$ cat src/rtl/mig_seq_pkg.sv
// Shared types and constants for the MIG truth-table sequencer.
package mig_seq_pkg;

  localparam int N_IN       = 7;
  localparam int MAX_GATES  = 16;
  localparam int SEL_W      = 5;
  localparam int OP_W       = SEL_W + 1;
  localparam int CFG_W      = 3 * OP_W;
  localparam int NG_W       = 5;
  localparam int N_MINTERMS = 128;

  // Gate word layout: {inv2,sel2,inv1,sel1,inv0,sel0}
  localparam int SEL0_LSB = 0;
  localparam int INV0_BIT = 5;
  localparam int SEL1_LSB = 6;
  localparam int INV1_BIT = 11;
  localparam int SEL2_LSB = 12;
  localparam int INV2_BIT = 17;

  // Operand select space: constant 0, then primary inputs, then gate outputs
  localparam logic [SEL_W-1:0] CONST0 = 5'd0;
  localparam logic [SEL_W-1:0] X_BASE = 5'd1;
  localparam logic [SEL_W-1:0] G_BASE = 5'd8;

  typedef enum logic [1:0] {IDLE, EVAL, STORE, DONE} state_t;

  // Resolve a select code to a bit. Gate references at or beyond 'limit'
  // (not yet evaluated, or outside the program) read as 0, as do codes
  // past the last gate.
  function automatic logic sel_value(input logic [SEL_W-1:0]     sel,
                                     input logic [N_IN-1:0]      x,
                                     input logic [MAX_GATES-1:0] node,
                                     input logic [NG_W-1:0]      limit);
    logic [SEL_W-1:0] idx;
    logic             v;
    idx = '0;
    v   = 1'b0;
    if (sel == CONST0) begin
      v = 1'b0;
    end else if (sel < G_BASE) begin
      idx = sel - X_BASE;
      v   = x[idx[2:0]];
    end else begin
      idx = sel - G_BASE;
      if (idx < limit) v = node[idx[3:0]];
    end
    return v;
  endfunction

endpackage

$ cat src/rtl/mig_maj3_unit.sv
// Shared datapath: three-input majority with per-operand inversion.
module mig_maj3_unit (
  input  logic a,
  input  logic b,
  input  logic c,
  input  logic inv_a,
  input  logic inv_b,
  input  logic inv_c,
  output logic y
);

  logic pa, pb, pc;

  // Apply the complement edges, then vote
  always_comb begin
    pa = a ^ inv_a;
    pb = b ^ inv_b;
    pc = c ^ inv_c;
    y  = (pa & pb) | (pa & pc) | (pb & pc);
  end

endmodule

$ cat src/rtl/mig_tt_sequencer.sv
// Time-multiplexed MIG evaluator: runs the gate program once per minterm
// through one MAJ3 unit and collects the selected node into a 128-bit table.
// Handshake: start is a one-cycle request honoured only in IDLE; busy is high
// from the next cycle until done, which pulses for one cycle as busy falls.
module mig_tt_sequencer
  import mig_seq_pkg::*;
(
  input  logic                   clk,
  input  logic                   rst_n,
  input  logic                   cfg_we,
  input  logic [3:0]             cfg_addr,
  input  logic [CFG_W-1:0]       cfg_data,
  input  logic [NG_W-1:0]        num_gates,
  input  logic [SEL_W-1:0]       out_sel,
  input  logic                   start,
  output logic                   busy,
  output logic                   done,
  output logic [N_MINTERMS-1:0]  tt
);

  state_t                state_q, state_d;
  logic [CFG_W-1:0]      prog_q [MAX_GATES];
  logic [NG_W-1:0]       ng_q;
  logic [SEL_W-1:0]      osel_q;
  logic [6:0]            m_q;
  logic [3:0]            g_q;
  logic [MAX_GATES-1:0]  node_q;
  logic                  start_run, eval_en, store_en;
  logic [CFG_W-1:0]      gate_w;
  logic                  op0, op1, op2, maj_y, out_bit;
  logic [NG_W-1:0]       ng_sat;
  logic                  last_gate;

  assign ng_sat    = (num_gates > NG_W'(MAX_GATES)) ? NG_W'(MAX_GATES) : num_gates;
  assign last_gate = ({1'b0, g_q} == (ng_q - NG_W'(1)));

  // Operands for the current gate; only gates before g_q are visible
  assign gate_w  = prog_q[g_q];
  assign op0     = sel_value(gate_w[SEL0_LSB +: SEL_W], m_q, node_q, {1'b0, g_q});
  assign op1     = sel_value(gate_w[SEL1_LSB +: SEL_W], m_q, node_q, {1'b0, g_q});
  assign op2     = sel_value(gate_w[SEL2_LSB +: SEL_W], m_q, node_q, {1'b0, g_q});
  assign out_bit = sel_value(osel_q, m_q, node_q, ng_q);

  mig_maj3_unit u_maj3 (
    .a     (op0),
    .b     (op1),
    .c     (op2),
    .inv_a (gate_w[INV0_BIT]),
    .inv_b (gate_w[INV1_BIT]),
    .inv_c (gate_w[INV2_BIT]),
    .y     (maj_y)
  );

  // State register
  always_ff @(posedge clk or negedge rst_n) begin
    if (!rst_n) state_q <= IDLE;
    else        state_q <= state_d;
  end

  // Next-state logic
  always_comb begin
    state_d = state_q;
    case (state_q)
      IDLE:    if (start) state_d = (ng_sat == '0) ? STORE : EVAL;
      EVAL:    if (last_gate) state_d = STORE;
      STORE: begin
        if (m_q == 7'd127)    state_d = DONE;
        else if (ng_q == '0)  state_d = STORE;
        else                  state_d = EVAL;
      end
      DONE:    state_d = IDLE;
      default: state_d = IDLE;
    endcase
  end

  // Outputs and datapath strobes decoded from state
  always_comb begin
    busy      = 1'b0;
    done      = 1'b0;
    start_run = 1'b0;
    eval_en   = 1'b0;
    store_en  = 1'b0;
    case (state_q)
      IDLE:    start_run = start;
      EVAL:    begin busy = 1'b1; eval_en  = 1'b1; end
      STORE:   begin busy = 1'b1; store_en = 1'b1; end
      DONE:    done = 1'b1;
      default: ;
    endcase
  end

  // Gate program: writable only while no run is in flight
  always_ff @(posedge clk or negedge rst_n) begin
    if (!rst_n) begin
      for (int i = 0; i < MAX_GATES; i++) prog_q[i] <= '0;
    end else if (cfg_we && !busy) begin
      prog_q[cfg_addr] <= cfg_data;
    end
  end

  // Run counters, node registers and the result table
  always_ff @(posedge clk or negedge rst_n) begin
    if (!rst_n) begin
      ng_q   <= '0;
      osel_q <= '0;
      m_q    <= '0;
      g_q    <= '0;
      node_q <= '0;
      tt     <= '0;
    end else begin
      if (start_run) begin
        ng_q   <= ng_sat;
        osel_q <= out_sel;
        m_q    <= '0;
        g_q    <= '0;
        node_q <= '0;
        tt     <= '0;
      end
      if (eval_en) begin
        node_q[g_q] <= maj_y;
        g_q         <= g_q + 4'd1;
      end
      if (store_en) begin
        tt[m_q] <= out_bit;
        node_q  <= '0;
        g_q     <= '0;
        m_q     <= m_q + 7'd1;
      end
    end
  end

endmodule

$ cat config.mk
export PLATFORM = asap7
export DESIGN_NAME = mig_tt_sequencer
export DESIGN_NICKNAME = d
export VERILOG_FILES = /design/src/rtl/mig_seq_pkg.sv /design/src/rtl/mig_maj3_unit.sv /design/src/rtl/mig_tt_sequencer.sv
export SDC_FILE = /design/constraint.sdc
export NUM_CORES = 1
export LEC_CHECK = 0
export BUFFER_PORTS_ARGS = -buffer_cell BUFx2_ASAP7_75t_R
export CORE_ASPECT_RATIO = 0.6
export CORE_MARGIN = 1
export CORE_UTILIZATION = 54
export CORNER = TC
export CTS_BUF_LIST = BUFx4_ASAP7_75t_R BUFx8_ASAP7_75t_R
export DETAILED_ROUTE_END_ITERATION = 8
export GPL_TIMING_DRIVEN = 0
export PLACE_DENSITY = 0.71
export SLEW_MARGIN = 10
export SYNTH_ARGS = -nofsm -noshare
export SYNTH_HDL_FRONTEND = slang
export SYNTH_HIERARCHICAL = 1
export SYNTH_MINIMUM_KEEP_SIZE = 0
export SYNTH_SLANG_ARGS = --single-unit
$ cat constraint.sdc
# times in ps, capacitances in fF
create_clock -name clk -period 1300 [get_ports clk]
set_input_delay 65 -clock clk [delete_from_list [all_inputs] [get_ports clk]]
set_output_delay 65 -clock clk [all_outputs]
set_load 2 [all_outputs]
==> metrics.md, run 1 <==
| Metric | Value |
|---|---|
| Total negative slack | 0 ps |
| Max Clk Rate | 1.451 GHz |
| Sink Count | approximately 460 |
| Actual slew at the worst max-slew pin | 202.1 ps |
| Share of post-route cells with drive strength above 1 | 0.2980 |
| Worst-Skew Late Latency | around 95 ps |
| Post-place setup slack | 641.7 ps |
| Hold Buf Count CTS | 13 |
| CTS root buf | BUFx8 |
| Seq/Total Area, Yosys | 0.4592 |
| Final worst-path setup slack | ~610 ps |
| Worst hold path type | input pin to flop |
| Mean Syn Cell Area | between 0.1 and 0.15 um2 |
| Worst vdd ir | 0.7562 mV |
| Post-Synthesis Cells | ~2800 |
| Clock-pin slew on the worst setup and hold paths | between 15 and 20 ps |
| Top_reg_cell synth | DFFASRHQNx1 |
| DRT Wirelength | roughly 12000 um |
| Top-Level Pins | ~170 |
| Power Dens Cells | roughly 1600 nW/um2 |
| Final period util | 0.5302 |
| Hold Slack | ~3.8 ps |
| Routed wl M4 | between 2000 and 3000 um |
| TritonCTS clock tree | built |
| M2 WL | about 3900 um |
| Die Span Y | 22.43 um |
| Setup-failing EPs final | 0 |
| CP peak stage delay | roughly 90 ps |
| Die Wd | about 36 um |
| Switch Pwr | ~170 uW |
| CP arrival | about 760 ps |
| Number of distinct library cells after synthesis | 42 |
| Syn-to-layout area delta | 14.11% |
| Row count | between 70 and 80 |
| Drt drc | 0 |
| Fraction of registers with async set/reset | 1.000 |
| Largest net degree at the start of global routing | 88 |
| Critical Path RT | roughly 1400 ps |
| Worst Skew | ~8.8 ps |
| Area of the core | between 600 and 700 um2 |
| Top cell by count, worst path | BUFx2 |
| Grt ovf | 0 |
| Antenna Nets Post-Route | 0 |
| Global-route wire length before repair | ~17000 um |
| Crit path max fanout | 10 |
| Register bit total from synthesis | 455 |
| Via count of the first global-routing pass | 26650 |
| Total die area | 808.6 um2 |
| WL/cell | between 3 and 4 um |
| CP Cell Sequence | INVx2 > BUFx3 > BUFx2 > BUFx2 > OA211x2 > AO21x1 > OA21x2 > AOI21x1 > AO32x1 > AND4x1 > AO22x2 > XOR2x1 > MAJx2 > BUFx2 > AND3x1 > OA21x2 |
| Crit Path Category | flop to flop |
| Input/output buffers | 165 |
| Fin crit period | between 600 and 700 ps |
| Nets | 3504 |
| Filler Cells Inserted | around 3800 |
| Leak Pwr | 392.3 nW |
| Seq pwr share | 0.469 |
| Core Util, Final | 0.6222 |
| R2R Setup Slk | 611 ps |
| Final hold vios | 0 |
| Internal power | 493.0 uW |
| Syn. warnings | 33 |
| RSZ-0062 raised after global routing | false |
| Total GRT Usage | 0.1714 |
| Comb power frac | 0.045 |
| MaxCap Viol Count | 0 |
| Routed vias/inst | roughly 8.5 |
| Hpwl dp | just under 9000 um |
| CTS Buf Count | 50 |
| Drt pass-1 iters | 5 |
| Status | finished, final reports clean |
| Worst Setup Start Kind | flop |
| Critical-path top delay cell | DFFASRHQNx1 |
| Setup Buffers After CTS | 0 |
| CP endpoint kind | flop |
| Clock Power Share | 0.486 |
| Clock buffer depth | 3 |
| Initial Utilization | 0.5453 |
| Initial DRC Count | approximately 1000 |
| Ant diodes | 0 |
| Post-CTS sizing | 0 |
| Post-Syn Area | between 300 and 400 um2 |
| Final Max Slew Viols | 0 |
| Slew headroom | 0.3684 |
| Routed wl M3 | a little under 5000 um |
| Sw Ratio | 0.2583 |
| Final Wtd Congestion | 0.6541 |
| H-tree depth | 2 |
| Vias | roughly 31000 |
[routing by layer]
metal	global-route usage	part of all wire	vias up
M1	-	-	10230
M5	0.02733	0.024	30
M2	0.4313	0.33	17060
M6	0.003639	0.0039	0
M4	0.1079	0.24	388
M3	0.2889	0.41	3703
M7	0	0	-
[worst max-delay path: cells and delay by family, from the launching register on]
family                     cells  cell delay [ps]
AOI/OAI and AO/OA              7              225
buffers and inverters          5              212
DFF                            1               90
and+or+nand+nor                2               65
adders and majority gates      1               37
xor gates and xnor gates       1               23
[worst paths after layout]
kind | end | depth (start not counted) | from
max | node_q[11] | 16 | g_q[1]
min | prog_q[10] | 2 | cfg_data[10]
max reg2reg | node_q[11] | 16 | g_q[1]
min reg2reg | prog_q[226] | 2 | prog_q[226]
max in group asynchronous | prog_q[150] | 5 | rst_n
min in group asynchronous | tt[13] | 3 | rst_n
[synth_stat cells (3+ instances only)]
| master | n | share of area |
|---|---|---|
| AO22x1 | 7 | 0.0024 |
| OA21x2 | 66 | 0.018 |
| OAI21x1 | 22 | 0.0068 |
| OR4x1 | 8 | 0.0022 |
| XNOR2x2 | 3 | 0.0013 |
| AND4x1 | 7 | 0.0019 |
| AO32x1 | 10 | 0.0031 |
| NOR2x1 | 327 | 0.076 |
| BUFx6f | 4 | 0.0016 |
| AOI21x1 | 14 | 0.0043 |
| DFFASRHQNx1 | 455 | 0.46 |
| OA33x2 | 8 | 0.0031 |
| AND3x1 | 79 | 0.018 |
| BUFx12f | 5 | 0.0035 |
| AO21x1 | 454 | 0.11 |
| OR2x2 | 24 | 0.0056 |
| INVx1 | 305 | 0.036 |
| OAI22x1 | 3 | 0.0012 |
| BUFx2 | 203 | 0.039 |
| OA211x2 | 287 | 0.089 |
| AND2x2 | 139 | 0.032 |
| BUFx3 | 15 | 0.0035 |
| MAJx2 | 7 | 0.0024 |
| AOI211x1 | 12 | 0.0056 |
| AO221x1 | 8 | 0.0031 |
| NAND2x1 | 203 | 0.047 |
| OR3x1 | 81 | 0.019 |
[placed cells by master, fill, tap and decap left out, drive strengths merged, types with 2 or more instances in the layout]
master,count
AND4,7
XOR2,4
INV,311
AOI21,14
XNOR2,3
OA211,287
OR2,24
AO32,10
AND3,79
MAJ,7
AOI211,12
OR3,81
OA21,66
OAI21,22
AO221,8
AO33,2
NAND2,203
AND2,140
OA33,8
DFFASRHQN,455
NOR2,328
TIEHI,455
AO21,454
AO22,9
OAI22,3
BUF,490
AO31,2
OR4,8
[logic make-up after synthesis]
family / share of synthesized area
XOR/XNOR: 0.003066
AO/OA/AOI/OAI: 0.2470
other: 0.0001164
buffers and inverters: 0.08438
flip-flops: 0.4592
AND/OR/NAND/NOR: 0.2038
adder cells (fa/ha/maj): 0.002445
[power groups by stage]
stage	clock, mW	sequential [mW]	combinational (mW)
after CTS	0.322	0.312	0.0287
after detailed placement	0	0.320	0.0280
after global routing	0.336	0.312	0.0316
after floorplan	0	0.320	0.0127
final	0.323	0.312	0.0297
after global placement	0	0.327	0.0255
[layout make-up]
cell class,instances,area (um2),area share
Sequential cell,455,172.5,0.4024
Tie cell,455,19.90,0.04643
Multi-Input combinational cell,1786,171.4,0.3999
Inverter,307,13.46,0.03139
Clock inverter,4,0.3208,0.0007483
Buffer,229,18.24,0.04255
Clock buffer,77,12.01,0.02803
Timing Repair Buffer,184,15.34,0.03578
Tap cell,188,5.482,0.01279
[per-stage QoR]
step           cell area, um2  power, mW  std cells
3_5_place_dp            415.3     0.3479       3590
3_3_place_gp            413.0     0.3522       3585
6_report                428.7     0.6652       3685
2_1_floorplan           395.5     0.3327       3232
4_1_cts                 428.6     0.6626       3684
5_1_grt                 428.7     0.6799       3685
[state kept, by name (all words and copies together) (netlist names)]
register and flops:
g_q 4, m_q 7, ng_q 5, node_q 16, osel_q 5, prog_q 288, state_q 2, tt 128
No activity file was read; power rests on OpenSTA's default activity.
==> run 2, diff against run 1 <==
==> constraint.sdc (replaced) <==
# times in ps, capacitances in fF
create_clock -name clk -period 725 [get_ports clk]
set_input_delay 36.25 -clock clk [delete_from_list [all_inputs] [get_ports clk]]
set_output_delay 36.25 -clock clk [all_outputs]
set_load 2 [all_outputs]
==> run 2 against run 1 <==
  * Wire length is 0.96% higher
  * Total power increased by 80%
  * Non-clock buffer count increased by 52
  * Critical path depth did not move
  * Critical endpoint unchanged
==> metrics.md, run 2 (synthesis results as in run 1) <==
| Metric | Value |
|---|---|
| DP Cell Count | 3590 (unchanged) |
| Hold Buf Count CTS | 66 (+53) |
| FF-to-FF path depth | 16 (unchanged) |
| Most frequent cells in the layout | DFFASRHQNx1, TIEHIx1, AO21x1 |
| CP endpoint kind | flop |
| Critical hold path startpoint | num_gates[0] |
| Filler Cells Inserted | 3762 (+0.11%) |
| Row count | 75 (unchanged) |
| Reg2reg start | g_q[1] |
| Via count of the first global-routing pass | 26920 (+1.0%) |
| Share of post-route cells with drive strength above 1 | 0.3083 (+0.01029) |
| Hold EP | state_q[1] |
| Routed wl M3 | 4879 um (+0.87%) |
| Top flop regs | prog_q x288, tt x128, node_q x16 |
| Worst vdd ir | 1.363 mV (+80%) |
| Antenna Nets Post-Route | 0 (unchanged) |
| CTS Buf Count | 50 (unchanged) |
| Critical Path RT | 800 ps (-575 ps) |
| CTS root buf | BUFx8 |
| Die Span Y | 22.43 um (unchanged) |
| Final hold vios | 0 (unchanged) |
| R2R Setup Slk | 38 ps (-573 ps) |
| Clock-pin slew on the worst setup and hold paths | 16 ps (about the same) |
| Multi-input gate area | 171.4 um2 (unchanged) |
| Routed vias/inst | 8.470 (-0.65%) |
| Worst Hold Depth | 5 (+3) |
| Initial DRC Count | 1029 (+1.8%) |
| Fin crit period | 687.0 ps (-2.254 ps) |
| Status | finished, final reports clean |
| Ant diodes | 0 (unchanged) |
| Routed wl M4 | 2865 um (+2.5%) |
| Post-place setup slack | 66.75 ps (-575.0 ps) |
| Most flops, register | prog_q |
| Post-CTS sizing | 0 (unchanged) |
| Vias | 31650 (+0.75%) |
| Final Max Slew Viols | 0 (unchanged) |
| Final period util | 0.9475 (+0.4174) |
| Total die area | 808.6 um2 (unchanged) |
| H-tree depth | 2 (unchanged) |
| Power Dens Cells | 2769 nW/um2 (+78%) |
| Drt pass-1 iters | 4 (-1) |
| Initial Utilization | 0.5453 (unchanged) |
| Die Wd | 36.05 um (unchanged) |
| Syn-to-layout area delta | 15.12% |
| Leak Pwr | 396.0 nW (+0.94%) |
| Input/output buffers | 165 (unchanged) |
| Largest net degree at the start of global routing | 88 (unchanged) |
| MaxCap Viol Count | 0 (unchanged) |
| Final worst-path setup slack | 38.04 ps (-572.7 ps) |
| Crit path max fanout | 10 (unchanged) |
| Hpwl dp | 8732 um (unchanged) |
| Total negative slack | 0 ps (unchanged) |
| Total GRT Usage | 0.1731 (+0.001765) |
| Top-Level Pins | 166 (unchanged) |
| Nets | 3556 (+1.5%) |
| Area of the core | 688.9 um2 (unchanged) |
| Actual slew at the worst max-slew pin | 196.0 ps (-6.073 ps) |
| Worst Setup Start Kind | flop |
| TritonCTS clock tree | built |
| WL/cell | 3.199 um (-0.44%) |
| Sequential cell area | 172.5 um2 (unchanged) |
| R2R Path End | node_q[11] |
| Setup-failing EPs final | 0 (unchanged) |
| Drt drc | 0 (unchanged) |
| Global-route wire length before repair | 16980 um (+0.95%) |
| Slew headroom | 0.3874 (+0.01898) |
| Crit Path Category | flop to flop |
| Worst hold path type | input pin to flop |
| Sink Count | 455 (unchanged) |
| Clock buffer depth | 3 (unchanged) |
| M2 WL | 3870 um (-0.26%) |
| DRT Wirelength | 11960 um (+0.96%) |
| Worst Skew | 7.644 ps (-1.156 ps) |
| CP arrival | 762 ps (-2 ps) |
| Post-Layout Cell Count | 3737 (+1.4%) |
| Setup Buffers After CTS | 0 (unchanged) |
| Max FFs per register | 288 (unchanged) |
| RSZ-0062 raised after global routing | false |
| Grt ovf | 0 (unchanged) |
| Max Clk Rate | 1.456 GHz (+0.33%) |
| Worst-Skew Late Latency | 95 ps (about the same) |
| Final Wtd Congestion | 0.6541 (unchanged) |
## run 2: cell count changes in the layout (fill, tap and decap cells not counted), sizes merged
cell and change:
BUF +52
## run 2: stage by stage
step,power (mW),cell area (um2),hold slack [ps],util
6_report,1.198,432.5,4.318,0.6277
2_1_floorplan,0.5963,395.5,15.09,-
3_3_place_gp,0.6312,413.0,61.71,0.5995
3_5_place_dp,0.6235,415.3,43.72,0.6029
4_1_cts,1.193,432.5,0.9250,0.6277
5_1_grt,1.224,432.5,3.991,0.6277
## run 2: cell type report
type | instances | share of cell area
tap | 188 | 0.01268
clock buffer | 77 | 0.02778
sequential | 455 | 0.3988
inverter | 307 | 0.03112
clock inverter | 4 | 0.0007417
tie | 455 | 0.04602
multi-input combinational | 1786 | 0.3964
buffer | 229 | 0.04218
timing repair buffer | 236 | 0.04423
## run 2: metal layers
layer	vias to the layer above	GRT usage	share of wire
M1	10340	-	-
M2	17120	0.4354	0.32
M3	3777	0.2914	0.41
M4	380	0.1106	0.24
M5	39	0.02694	0.023
M6	2	0.003639	0.0056
M7	-	0	0.00025
## run 2: power breakdown
group / switching (mW) / leakage [nW] / total [mW] / internal (mW)
Sequential: 0 / 84.6 / 0.560 / 0.560
Combinational: 0.0454 / 295 / 0.0579 / 0.0123
Clock: 0.264 / 16.4 / 0.580 / 0.316
Total: 0.310 / 396 / 1.20 / 0.888
## run 2: worst max-delay path: stages (launching register included)
cell and delay (ps):
DFFASRHQNx1 91, INVx2 38, BUFx3 42, BUFx2 43, BUFx2 47, OA211x2 51
AO21x1 35, OA21x2 37, AOI21x1 17, AO32x1 31, AND4x1 32, AO22x2 27
XOR2x1 23, MAJx2 38, BUFx2 41, AND3x1 33, OA21x2 25
## run 2: worst max path at each step
| stage | from | endpoint | slack [ps] | cells after the start |
|---|---|---|---|---|
| after global placement | rst_n | prog_q[198] | -187 | 1 |
| after CTS | g_q[1] | node_q[11] | 61 | 16 |
| after detailed placement | g_q[1] | node_q[11] | 67 | 16 |
| after floorplan | g_q[1] | node_q[12] | 192 | 16 |
| final | g_q[1] | node_q[11] | 38 | 16 |
| after global routing | g_q[1] | node_q[11] | 37 | 16 |
